<file path="src/rtl/multicycle_ctrl.sv">
// Moore control FSM for the multicycle RV32I datapath: decodes FSM state and opcode into enables and mux selects.
// Optional illegal-opcode trap (HALT state, halted flag) is compiled in with `define TRAP_ILLEGAL_EN.
module multicycle_ctrl (
   input  logic       clk,
   input  logic       reset,
   input  logic [6:0] op,
   input  logic [2:0] funct3,
   input  logic       funct7b5,
   input  logic       zero,
   output logic       pcWrite,
   output logic       adrSrc,
   output logic       irWrite,
   output logic       memWrite,
   output logic       regWrite,
   output logic [1:0] resSrc,
   output logic [1:0] aluSrcA,
   output logic [1:0] aluSrcB,
   output logic [1:0] inmSrc,
   output logic [2:0] ALUcontrol,
   output logic [3:0] fsmState,
   output logic       halted
);

   typedef enum logic [3:0] {
      S_FETCH    = 4'd0,
      S_DECODE   = 4'd1,
      S_MEMADR   = 4'd2,
      S_MEMREAD  = 4'd3,
      S_MEMWB    = 4'd4,
      S_MEMWRITE = 4'd5,
      S_EXECR    = 4'd6,
      S_ALUWB    = 4'd7,
      S_EXECI    = 4'd8,
      S_JAL      = 4'd9,
      S_BEQ      = 4'd10
`ifdef TRAP_ILLEGAL_EN
      , S_HALT   = 4'd11
`endif
   } state_e;

   typedef enum logic [1:0] {
      ALUOP_ADD   = 2'd0,
      ALUOP_SUB   = 2'd1,
      ALUOP_FUNCT = 2'd2
   } aluop_e;

   localparam logic [6:0] OP_LW    = 7'b0000011;
   localparam logic [6:0] OP_SW    = 7'b0100011;
   localparam logic [6:0] OP_RTYPE = 7'b0110011;
   localparam logic [6:0] OP_ITYPE = 7'b0010011;
   localparam logic [6:0] OP_JAL   = 7'b1101111;
   localparam logic [6:0] OP_BEQ   = 7'b1100011;

   state_e state_q, state_d;

   always_ff @(posedge clk) begin
      if (reset) state_q <= S_FETCH;
      else       state_q <= state_d;
   end

   // Next-state logic; undefined encodings fall back to FETCH.
   always_comb begin
      state_d = S_FETCH;
      case (state_q)
         S_FETCH:  state_d = S_DECODE;
         S_DECODE: begin
            case (op)
               OP_LW, OP_SW: state_d = S_MEMADR;
               OP_RTYPE:     state_d = S_EXECR;
               OP_ITYPE:     state_d = S_EXECI;
               OP_JAL:       state_d = S_JAL;
               OP_BEQ:       state_d = S_BEQ;
`ifdef TRAP_ILLEGAL_EN
               default:      state_d = S_HALT;
`else
               default:      state_d = S_FETCH;
`endif
            endcase
         end
         S_MEMADR:   state_d = (op == OP_SW) ? S_MEMWRITE : S_MEMREAD;
         S_MEMREAD:  state_d = S_MEMWB;
         S_EXECR:    state_d = S_ALUWB;
         S_EXECI:    state_d = S_ALUWB;
         S_JAL:      state_d = S_ALUWB;
         S_MEMWB,
         S_MEMWRITE,
         S_ALUWB,
         S_BEQ:      state_d = S_FETCH;
`ifdef TRAP_ILLEGAL_EN
         S_HALT:     state_d = S_HALT;
`endif
         default:    state_d = S_FETCH;
      endcase
   end

   logic       pc_update;
   logic       branch;
   logic       ir_write_raw;
   logic       mem_write_raw;
   logic       reg_write_raw;
   aluop_e     alu_op;

   // Per-state Moore outputs; anything not set for a state stays 0.
   always_comb begin
      pc_update     = 1'b0;
      branch        = 1'b0;
      ir_write_raw  = 1'b0;
      mem_write_raw = 1'b0;
      reg_write_raw = 1'b0;
      adrSrc        = 1'b0;
      resSrc        = 2'b00;
      aluSrcA       = 2'b00;
      aluSrcB       = 2'b00;
      alu_op        = ALUOP_ADD;
      case (state_q)
         S_FETCH: begin
            adrSrc       = 1'b0;
            ir_write_raw = 1'b1;
            aluSrcA      = 2'b00;
            aluSrcB      = 2'b10;
            alu_op       = ALUOP_ADD;
            resSrc       = 2'b10;
            pc_update    = 1'b1;
         end
         S_DECODE: begin
            aluSrcA = 2'b01;
            aluSrcB = 2'b01;
            alu_op  = ALUOP_ADD;
         end
         S_MEMADR: begin
            aluSrcA = 2'b10;
            aluSrcB = 2'b01;
            alu_op  = ALUOP_ADD;
         end
         S_MEMREAD: begin
            resSrc = 2'b00;
            adrSrc = 1'b1;
         end
         S_MEMWB: begin
            resSrc        = 2'b01;
            reg_write_raw = 1'b1;
         end
         S_MEMWRITE: begin
            resSrc        = 2'b00;
            adrSrc        = 1'b1;
            mem_write_raw = 1'b1;
         end
         S_EXECR: begin
            aluSrcA = 2'b10;
            aluSrcB = 2'b00;
            alu_op  = ALUOP_FUNCT;
         end
         S_ALUWB: begin
            resSrc        = 2'b00;
            reg_write_raw = 1'b1;
         end
         S_EXECI: begin
            aluSrcA = 2'b10;
            aluSrcB = 2'b01;
            alu_op  = ALUOP_FUNCT;
         end
         S_JAL: begin
            // PC takes the DECODE-computed target from ALUOut while the ALU forms oldPC+4 for rd.
            aluSrcA   = 2'b01;
            aluSrcB   = 2'b10;
            alu_op    = ALUOP_ADD;
            resSrc    = 2'b00;
            pc_update = 1'b1;
         end
         S_BEQ: begin
            aluSrcA = 2'b10;
            aluSrcB = 2'b00;
            alu_op  = ALUOP_SUB;
            branch  = 1'b1;
         end
         default: ;
      endcase
   end

   always_comb begin
      ALUcontrol = 3'b000;
      case (alu_op)
         ALUOP_ADD: ALUcontrol = 3'b000;
         ALUOP_SUB: ALUcontrol = 3'b001;
         ALUOP_FUNCT: begin
            case (funct3)
               // op[5] separates R-type sub from I-type addi, which has no subtract form.
               3'b000:  ALUcontrol = (funct7b5 & op[5]) ? 3'b001 : 3'b000;
               3'b010:  ALUcontrol = 3'b101;
               3'b110:  ALUcontrol = 3'b011;
               3'b111:  ALUcontrol = 3'b010;
               default: ALUcontrol = 3'b000;
            endcase
         end
         default: ALUcontrol = 3'b000;
      endcase
   end

   always_comb begin
      inmSrc = 2'b00;
      case (op)
         OP_SW:   inmSrc = 2'b01;
         OP_BEQ:  inmSrc = 2'b10;
         OP_JAL:  inmSrc = 2'b11;
         default: inmSrc = 2'b00;
      endcase
   end

   // Write enables are masked during reset so an aborted instruction leaves no partial write.
   assign pcWrite  = ~reset & (pc_update | (branch & zero));
   assign irWrite  = ~reset & ir_write_raw;
   assign memWrite = ~reset & mem_write_raw;
   assign regWrite = ~reset & reg_write_raw;
   assign fsmState = state_q;

`ifdef TRAP_ILLEGAL_EN
   assign halted = (state_q == S_HALT);
`else
   assign halted = 1'b0;
`endif

endmodule
</file>
<file path="config.mk">
export PLATFORM = ihp-sg13g2
export DESIGN_NAME = multicycle_ctrl
export DESIGN_NICKNAME = d
export VERILOG_FILES = /design/src/rtl/multicycle_ctrl.sv
export SDC_FILE = /design/constraint.sdc
export NUM_CORES = 1
export LEC_CHECK = 0
export BUFFER_PORTS_ARGS = -buffer_cell sg13g2_buf_2
export CORE_AREA = 20 20 83 86
export DETAILED_ROUTE_END_ITERATION = 10
export DIE_AREA = 0 0 103 106
export MAX_ROUTING_LAYER = Metal4
export PLACE_DENSITY = 0.52
export SYNTH_ARGS = -nofsm -noshare
export SYNTH_HDL_FRONTEND = slang
export SYNTH_SLANG_ARGS = --single-unit
export TNS_END_PERCENT = 30
</file>
<file path="constraint.sdc">
create_clock -name clk -period 1.25 [get_ports clk]
set_input_delay 0.0625 -clock clk [delete_from_list [all_inputs] [get_ports clk]]
set_output_delay 0.0625 -clock clk [all_outputs]
set_load 0.005 [all_outputs]
</file>
# == After elaboration in Yosys (flattened, before gate mapping) ==
# Index checks and enable logic that the tools add are counted.
# op_classes
bitwise_logic,8
reduce_logical,11
eq_ne,21
n_mux,17
# op_table
op,n
$pmux W4 S5,2
$eq A4 B3 Y1 const B,4
$pmux W2 S2,4
$eq A7 B6 Y1 const B,2
$eq A7 B7 Y1 const B,2
$eq A4 B4 Y1 const B,3
$pmux W3 S4,1
$reduce_or A2 Y1,6
$eq A4 B2 Y1 const B,2
$eq A7 B2 Y1 const B,1
$eq A7 B5 Y1 const B,1
$mux W1,7
$and A1 B1 Y1,6
$eq A3 B3 Y1 const B,2
$pmux W2 S3,1
$pmux W3 S2,1
$reduce_or A3 Y1,2
$eq A4 B1 Y1 const B,1
$logic_not A4 Y1,1
$reduce_or A4 Y1,1
$eq A3 B2 Y1 const B,1
$logic_not A3 Y1,1
$mux W3,1
$eq A2 B1 Y1 const B,1
3 further kinds,3
# word_totals
reg_bits,4
inputBits,14
out_inout_bits,21
wordCells,58

# == Depth between registers and ports, before layout ==
# Gate-level depths: netlist of run 1.
# logic_depth
word_depth,5
ltp_mapped,5
ltp_nobuf,4

# == Worst setup path after synthesis of run 1 ==
# OpenSTA, ideal clock, no wires.
# synth_timing
path_type,reg-to-reg
startpoint,"register state_q[1], in the netlist fsmState[1]"
endpoint,"register state_q[1], in the netlist fsmState[1]"
stages_incl_launch_ff,5
setup_time_ps,138
t_required_ps,1112
path_slack_ps,498
synth_period_minus_slack_ps,752
n_path_buf,1
arrival_time_ps,614
path_cell_list,dfrbpq_1 > buf_8 > nor2b_1 > o21ai_1 > a221oi_1
# synth_via
elab_chain_cells,3
word_cells_on_any_way,9
cone_classes,eq/ne (6); mux (1); reduce/logical (2)
# synth_rtl
element,line,text
from (decl),54,"state_e state_q, state_d;"
from (signal assigned),58,else state_q <= state_d;
$eq A4 B4 Y1 or $eq A4 B3 Y1 (tied branches),64,case (state_q)
$reduce_or A3 Y1 (no source line),--,
$pmux W4 S5 (*),64,
# Mark *: on every way between the ends. The rest lies on a longest branch, timed or not.
# A chain may end at the register's enable or synchronous reset.

# == Worst setup path in the final report of run 1 ==
# layout_timing
startpoint,"register state_q[1], in the netlist fsmState[1]"
endpoint,output ALUcontrol[1]
# layout_via
elab_chain_cells,5
word_cells_on_any_way,8
cone_classes,eq/ne (5); mux (2); reduce/logical (1)
# layout_rtl
element,line,text
$eq A4 B4 Y1 or $eq A4 B3 Y1 (tied branches),115,case (state_q)
$reduce_or A2 Y1 (no source line),--,
$pmux W2 S2 (*),115,
$eq A2 B2 Y1 or $eq A2 B1 Y1 (tied branches),182,case (alu_op)
$pmux W3 S2 (*),182,
to (decl),19,"output logic [2:0] ALUcontrol,"
# Marks and branches as above.

==> results by group, run 1 <==
Worst setup path
  – Worst endpoint required time: 1.19 ns
  – Critical Path Sink Type: output port
  – Reg2Reg Capture Point: fsmState[1]
  – Reg2Reg Depth: 4
  – CP Max Fanout: 6
  – Crit Path Category: reg -> out
  – R2r startpoint: fsmState[1]
  – Register-to-register setup slack: 0.38 ns
  – Crit start category: flip-flop
  – CP Data Arrival Time: 0.96 ns

Cells and area
  – Area growth syn-to-layout: 26.22%
  – Layout Utilization: 36.11%
  – Nets: 149
  – Max reg flops: 4
  – Diode count: 0
  – Fin cells: 133
  – Share of layout cells above drive strength 1: 31.58%

Synth
  – Area leader, netlist: dfrbpq_1
  – Average cell area after synthesis: 11.48 sq um
  – Post-synth top cells: 13 x nor2_1, 10 x o21ai_1, 7 x and2_1, 7 x nand2_1, 5 x a21oi_1
  – Cells after synthesis: 94
  – Most frequent cell after synthesis: nor2_1
  – Register area share after synthesis: 18.15%
  – Main area contributors after synthesis: dfrbpq_1 18%, nor2_1 8.7%, o21ai_1 8.4%, buf_8 6.6%, and2_1 5.9%
  – Netlist Area Pre-Place: 1080 sq um
  – Synth Warn #: 1
  – Synth top area share: 18.15%
  – Number of synthesized register bits: 4
  – Top FF cell, synth: dfrbpq_1
  – Count of cell types in the netlist: 32

Power
  – Pwr Density: 253.1 nW/um^2
  – Peak supply drop: approximately 1400 uV
  – PnR Total Power: 0.3449 mW
  – P_leak: 149.1 nW

Clock tree
  – PostCTS Resize Cnt: 0
  – Clock Tree Buf Depth: 2
  – Root Buffer: buf_2
  – Depth of the CTS H-tree: 1
  – Post-CTS Setup Repair Bufs: 0
  – Clk sinks: 4
  – CTS tree: done
  – Post-CTS Hold Fix Bufs: 0
  – Clock transition at path regs: 0.03 ns
  – CTS Buf Count: 3
  – Clock Latency Late Sink: 0.13 ns

Global route
  – Largest net degree at the start of global routing: 9
  – GRT Residual Overflow: 0
  – GRT Total Usage: 5.441%
  – Initial antenna violation count: 0
  – First-pass GRT wire length: 4622 um
  – Vias in the first global route: 776

Route
  – Final wirelength: about 2900 um
  – TritonRoute pass-1 iters: 4
  – Post-route ant nets: 0
  – DRC Markers: 0
  – Initial DRC Count: 56
  – Via count: 709
  – Post-DR wirelength/cell: 21.93 um
  – Via density: 5.331

Placed design
  – Placed cell count: 130
  – Gpl congestion: ~0.64
  – Port buffer count: 33
  – Dpl hpwl: 2491 um
  – Worst slack at placement: 0.3735 ns

STA
  – Finish-stage setup viols: 0
  – Period utilization: 81.74%
  – Worst slew pin tran: 0.1615 ns
  – Fmax: a little under 1 GHz
  – Max-fanout violation count: 0
  – Worst Skew: 0.0009790 ns
  – Worst Slack Setup Final: 0.2283 ns
  – RSZ-0062 raised after global routing: false
  – Rel. slew slack: 93.56%
  – Setup TNS: 0 ns
  – Max Transition Viols Final: 0
  – Tmin final: 1.022 ns
  – Fin. Hold Viols: 0

Floorplan
  – Chip width: 103 um
  – Ports: 35
  – Core Box Area: 3774 sq um
  – Die extent in y: 106 um
  – Starting density of the core: 28.61%
  – Num rows: 16
  – Die ar.: 10,920 sq um
  – Tap Count: 0

Flow run
  – Max Cap Viol: 0

Min path
  – Worst Hold Class: in -> reg
  – Hold wc startpoint: op[6]
  – Hold Crit Endpoint: fsmState[0]
  – Hold path cells: 3

Run status
  – Status: finished clean
[cell families after synthesis]
| family | Yosys count | synth area share [%] |
|---|---|---|
| AOI/OAI and AO/OA | 19 | 17.14 |
| and+or+nand+nor | 56 | 48.57 |
| DFF | 4 | 18.15 |
| other | 2 | 1.345 |
| xor gates and xnor gates | 1 | 1.345 |
| buffers and inverters | 12 | 13.45 |
[how the worst max path moves through the flow]
stage	startpoint	to	slack, ns	cells past startpoint
finish	fsmState[1]	ALUcontrol[1]	0.23	5
global route	fsmState[1]	ALUcontrol[1]	0.13	5
CTS	fsmState[1]	ALUcontrol[1]	0.22	5
floorplan	fsmState[1]	fsmState[1]	0.50	4
global placement	fsmState[1]	ALUcontrol[2]	0.41	5
detailed placement	fsmState[1]	ALUcontrol[1]	0.37	5
[through the flow]
| step | cell area [sq um] | hold WS, ns |
|---|---|---|
| floorplan | 1101 | 0.1537 |
| global placement | 1335 | 0.3107 |
| detailed placement | 1335 | 0.3082 |
| CTS | 1363 | 0.1855 |
| global route | 1363 | 0.1855 |
| finish | 1363 | 0.1855 |
[critical path, cell delays in order, from the launching register on]
cell,delay (ns)
dfrbpq_1,0.20
buf_1,0.14
nor2_2,0.13
a22oi_1,0.11
nor4_1,0.13
buf_2,0.12
[layout by cell type (no fill, tap or decap), types with 2 or more instances in the layout]
master,Yosys,final
buf_1,1,7
a21oi_1,5,5
dfrbpq_1,4,4
nand2b_1,3,3
buf_2,1,36
nor3_1,2,2
nor2_2,2,2
tiehi,1,4
or2_1,2,2
nor4_1,2,2
nand3_1,4,4
o21ai_1,10,10
a22oi_1,2,2
and2_1,7,7
nand2_1,7,7
nor2b_1,4,4
nand4_1,3,3
inv_1,4,4
nand3b_1,2,2
nor2_1,13,13
[report_power, final]
part	switching, mW	internal, mW
clock	0.0311	0.0467
sequential	0.00231	0.177
combinational	0.0470	0.0410
[cell type report]
type,instances,area (sq um)
Multi-Input combinational cell,76,723.9
Clock buffer,3,27.22
Inverter,5,29.03
Timing Repair Buffer,40,350.2
Fill cell,288,2411
Tie cell,5,36.29
Sequential cell,4,196.0
[routing by layer]
metal / vias up / GRT usage, % / routed length [um]
Metal5: - / - / 0
Metal4: 0 / 0 / 6
Metal3: 2 / 6.583 / 1476
Metal2: 315 / 9.287 / 1435
Metal1: 392 / - / -
Note: power is estimated with default switching activity, not from simulation.
==> inputs of run 2 (changes only) <==
==> constraint.sdc (replaced) <==
create_clock -name clk -period 1 [get_ports clk]
set_input_delay 0.05 -clock clk [delete_from_list [all_inputs] [get_ports clk]]
set_output_delay 0.05 -clock clk [all_outputs]
set_load 0.005 [all_outputs]
==> results by group, run 2 (synthesis gave the netlist of run 1 again) <==
STA
  – RSZ-0062 raised after global routing: true
  – Worst Slack Setup Final: ~0.08 ns
  – Rel. slew slack: 93.64%
  – Finish-stage setup viols: 0
  – Worst Skew: 0.0002113 ns
  – Fin. Hold Viols: 0
  – Tmin final: 0.9199 ns
  – Max-fanout violation count: 0
  – Max Transition Viols Final: 0
  – Setup TNS: 0 ns
  – Period utilization: 91.99%
  – Worst hold margin: between 0.15 and 0.2 ns
  – Fmax: about 1.1 GHz
  – Worst slew pin tran: about 0.16 ns

Clock tree
  – Post-CTS Setup Repair Bufs: 0
  – Clock Latency Late Sink: 0.13 ns
  – Depth of the CTS H-tree: 1
  – Clock Tree Buf Depth: 2
  – Root Buffer: buf_2
  – CTS tree: done
  – Post-CTS Hold Fix Bufs: 0
  – Clk sinks: 4
  – CTS Buf Count: 3
  – Clock transition at path regs: 0.03 ns

Worst setup path
  – R2r startpoint: fsmState[1]
  – Crit start category: flip-flop
  – CP Data Arrival Time: approximately 0.87 ns
  – Setup crit start: fsmState[0]
  – CP Max Fanout: 8
  – Crit Path Category: reg -> out
  – Worst endpoint required time: 0.95 ns
  – Worst Setup EP: pcWrite
  – Critical Path Sink Type: output port
  – Reg2Reg Capture Point: fsmState[3]
  – Register-to-register setup slack: 0.24 ns
  – Reg2Reg Depth: 3

Route
  – DRC Markers: 0
  – Metal3 wire length: 1438 um
  – Final wirelength: 2884 um
  – Via density: between 5 and 6
  – Post-DR wirelength/cell: between 20 and 25 um
  – Post-route ant nets: 0
  – Via count: ~730
  – Initial DRC Count: 47
  – TritonRoute pass-1 iters: 4
  – DR WL Metal4: 18 um
  – DRT Metal2 WL: about 1400 um

Global route
  – Initial antenna violation count: 0
  – Vias in the first global route: 769
  – First-pass GRT wire length: 4593 um
  – GRT Total Usage: 5.333%
  – GRT Residual Overflow: 0
  – Largest net degree at the start of global routing: 9

Run status
  – Status: finished clean

Floorplan
  – Num rows: 16
  – Ports: 35
  – Chip width: 103 um
  – Die ar.: 10,920 sq um
  – Die extent in y: 106 um
  – Core Box Area: 3774 sq um
  – Starting density of the core: ~29%
  – Tap Count: 0

Cells and area
  – Commonest non-fill, non-tap cells in the layout: 37 x buf_2, 13 x nor2_1, 10 x o21ai_1
  – Fin cells: between 100 and 150
  – Design Area, Final: 1381 sq um
  – Nets: about 150
  – Most common cell after layout, fill and taps aside: buf_2
  – Area growth syn-to-layout: 27.90%
  – Diode count: 0
  – Max reg flops: 4
  – Share of layout cells above drive strength 1: 37.12%

Power
  – Peak supply drop: 1486 uV
  – P_leak: approximately 150 nW
  – Pwr Density: 313.7 nW/um^2

Min path
  – Worst Hold Class: in -> reg

Placed design
  – Placed cell count: 129
  – Dpl hpwl: 2473 um
  – Gpl congestion: 0.6350
  – Port buffer count: 33
  – Placement Cell Area: between 1000 and 1500 sq um
  – Worst slack at placement: 0.1485 ns

Flow run
  – Max Cap Viol: 0
-- run 2: worst min-delay path by stage --
stage | start | end | slack (ns) | depth (start not counted)
after floorplan | reset | pcWrite | 0.13 | 1
after global placement | reset | pcWrite | 0.28 | 3
after detailed placement | reset | pcWrite | 0.29 | 3
after CTS | op[6] | fsmState[0] | 0.16 | 3
after global routing | op[6] | fsmState[0] | 0.17 | 3
final | op[6] | fsmState[0] | 0.17 | 3
-- run 2: cell type report --
cell class | count | area [sq um]
Sequential cell | 4 | 203.2
Timing Repair Buffer | 39 | 344.7
Multi-Input combinational cell | 76 | 740.3
Tie cell | 5 | 36.29
Fill cell | 272 | 2393
Inverter | 5 | 29.03
Clock buffer | 3 | 27.22
-- run 2: stage by stage --
step	total power, mW	util [%]
final	0.4332	36.59
after CTS	0.4344	36.01
after global routing	0.4633	36.59
after global placement	0.3352	35.19
after floorplan	0.2898	-
after detailed placement	0.3363	35.19
-- run 2: report_power, final --
group | internal, mW | switching (mW)
registers | 0.223 | 0.00460
logic | 0.0522 | 0.0584
clock network | 0.0584 | 0.0367
-- run 2: metal layers --
metal	global-route usage (%)	share of wire, %	vias to the layer above
Metal1	-	-	391
Metal2	9.241	49	330
Metal4	0	0.62	0
Metal5	-	0	-
Metal3	6.353	50	4
-- run 2: critical path: stages, from the launching register on --
cell and delay, ns:
dfrbpq_2 0.21, nand2b_2 0.14, o21ai_1 0.11, o21ai_1 0.08, nor3_1 0.09, buf_2 0.10
-- run 2: timing repair --
action                                  CTS  global route
endpoints found under the setup margin    3             6
gates resized for setup                   2             5
pin swaps                                 0             2
==> inputs of run 3 (changes only) <==
--- a/config.mk
+++ b/config.mk
@@ -10,7 +10,7 @@
 export DETAILED_ROUTE_END_ITERATION = 10
 export DIE_AREA = 0 0 103 106
 export MAX_ROUTING_LAYER = Metal4
-export PLACE_DENSITY = 0.52
+export PLACE_DENSITY = 0.5
 export SYNTH_ARGS = -nofsm -noshare
 export SYNTH_HDL_FRONTEND = slang
 export SYNTH_SLANG_ARGS = --single-unit
==> results by group, run 3 (synthesis gave the netlist of run 1 again) <==
Cells and area
  – Diode count: 0
  – Share of layout cells above drive strength 1: ~35%
  – Design Area, Final: 1393 sq um
  – Area growth syn-to-layout: 29.08%
  – Most common cell after layout, fill and taps aside: buf_2
  – Layout Utilization: 36.92%
  – Max reg flops: 4
  – Nets: 152
  – Commonest non-fill, non-tap cells in the layout: 38 x buf_2, 13 x nor2_1, 10 x o21ai_1
  – Fillers: between 200 and 300

Route
  – DR WL Metal4: 0 um
  – Final wirelength: 2963 um
  – Post-DR wirelength/cell: about 22 um
  – TritonRoute pass-1 iters: 3
  – Via count: roughly 720
  – DRT Metal2 WL: 1641 um
  – Via density: 5.279
  – DRC Markers: 0
  – Post-route ant nets: 0
  – Initial DRC Count: 65
  – Metal3 wire length: 1321 um

Power
  – PnR Total Power: 0.4339 mW
  – P_leak: 148.2 nW
  – Peak supply drop: 1140 uV
  – Pwr Density: 311.3 nW/um^2

Global route
  – First-pass GRT wire length: 4536 um
  – Initial antenna violation count: 0
  – GRT Residual Overflow: 0
  – Largest net degree at the start of global routing: 9
  – Vias in the first global route: about 750
  – GRT Total Usage: 5.319%

Worst setup path
  – Register-to-register setup slack: 0.17 ns
  – R2r startpoint: fsmState[1]
  – CP peak stage delay: 0.21 ns
  – Reg2Reg Depth: 5
  – Critical Path Sink Type: output port
  – Crit start category: flip-flop
  – Worst endpoint required time: around 0.95 ns
  – CP Max Fanout: 5
  – CP Data Arrival Time: about 0.87 ns
  – Reg2Reg Capture Point: fsmState[1]
  – Crit Path Category: reg -> out
  – Slowest-stage cell, CP: dfrbpq_2
  – Critical Path, Cell by Cell: nor2b_2, a22oi_1, nor4_2, buf_2

Floorplan
  – Tap Count: 0
  – Die ar.: 10,920 sq um
  – Die extent in y: 106 um
  – Chip width: 103 um
  – Core Box Area: 3774 sq um
  – Num rows: 16
  – Starting density of the core: 28.61%
  – Ports: 35

Clock tree
  – Clk sinks: 4
  – Clock transition at path regs: 0.03 ns
  – Root Buffer: buf_2
  – CTS tree: done
  – Clock Tree Buf Depth: 2
  – CTS Buf Count: 3
  – Clock Latency Late Sink: 0.14 ns
  – Depth of the CTS H-tree: 1

STA
  – Finish-stage setup viols: 0
  – Max Transition Viols Final: 0
  – Period utilization: about nine tenths
  – Rel. slew slack: 93.53%
  – Fmax: 1.091 GHz
  – Setup TNS: 0 ns
  – Tmin final: between 0.9 and 1 ns
  – Worst slew pin tran: 0.1622 ns
  – Worst Skew: 0.003194 ns
  – Max-fanout violation count: 0
  – Fin. Hold Viols: 0

Min path
  – Hold path cells: 3
  – Hold Crit Endpoint: fsmState[0]
  – Worst Hold Class: in -> reg
  – Hold wc startpoint: op[6]

Run status
  – Status: finished clean

Flow run
  – Max Cap Viol: 0

Placed design
  – Gpl congestion: approximately 0.63
  – Placement Cell Area: 1328 sq um
  – Dpl hpwl: 2477 um
  – Port buffer count: 33
==> run 3: cell count changes in the layout (fill, tap and decap cells not counted), sizes merged <==
cell | before | now
buf | 42 | 46
==> run 3: cell type report <==
class | instances | area [sq um] | area share [%]
Clock buffer | 3 | 27.22 | 1.953
Inverter | 5 | 29.03 | 2.083
Multi-Input combinational cell | 76 | 723.9 | 51.95
Sequential cell | 4 | 201.4 | 14.45
Tie cell | 5 | 36.29 | 2.604
Timing Repair Buffer | 43 | 375.6 | 26.95
==> run 3: layer usage <==
layer / track usage [%] / part of all wire, %
Metal5: - / 0
Metal4: 0 / 0
Metal3: 5.727 / 45
Metal2: 10.07 / 55
==> run 3: worst max-delay path, delay by kind of cell (launching register included) <==
kind	cells	cell delay, ns
AO/OA/AOI/OAI	1	0.12
buffers and inverters	1	0.11
flip-flops	1	0.21
AND/OR/NAND/NOR	2	0.29
==> run 3: stage by stage <==
step	hold slack [ns]	setup slack (ns)	instances
floorplan	0.1287	0.2481	97
CTS	0.1602	0.02472	134
global placement	0.2875	0.1474	129
global route	0.1700	-0.002109	136
detailed placement	0.2903	0.1419	129
finish	0.1603	0.08378	136
==> run 3: worst max path at each step <==
stage / startpoint / end / slack (ns) / cells past startpoint
after floorplan: fsmState[1] / fsmState[1] / 0.25 / 4
after global placement: fsmState[1] / fsmState[2] / 0.15 / 4
after detailed placement: fsmState[1] / pcWrite / 0.14 / 5
after CTS: fsmState[2] / ALUcontrol[2] / 0.02 / 4
after global routing: fsmState[1] / ALUcontrol[2] / -0.002 / 4
final: fsmState[2] / ALUcontrol[2] / 0.08 / 4
==> run 3: where the power goes <==
group | total (mW) | internal [mW] | switching [mW]
Sequential | 0.224 | 0.221 | 0.00297
Clock | 0.0988 | 0.0584 | 0.0402
Combinational | 0.111 | 0.0522 | 0.0584
Total | 0.434 | 0.332 | 0.102
==> run 3: what timing repair did <==
item,4_1_cts,5_1_grt
hold buffers,0,0
gates resized for setup,1,4
setup buffers,2,2
pin swaps,0,1
endpoints found under the setup margin,2,5
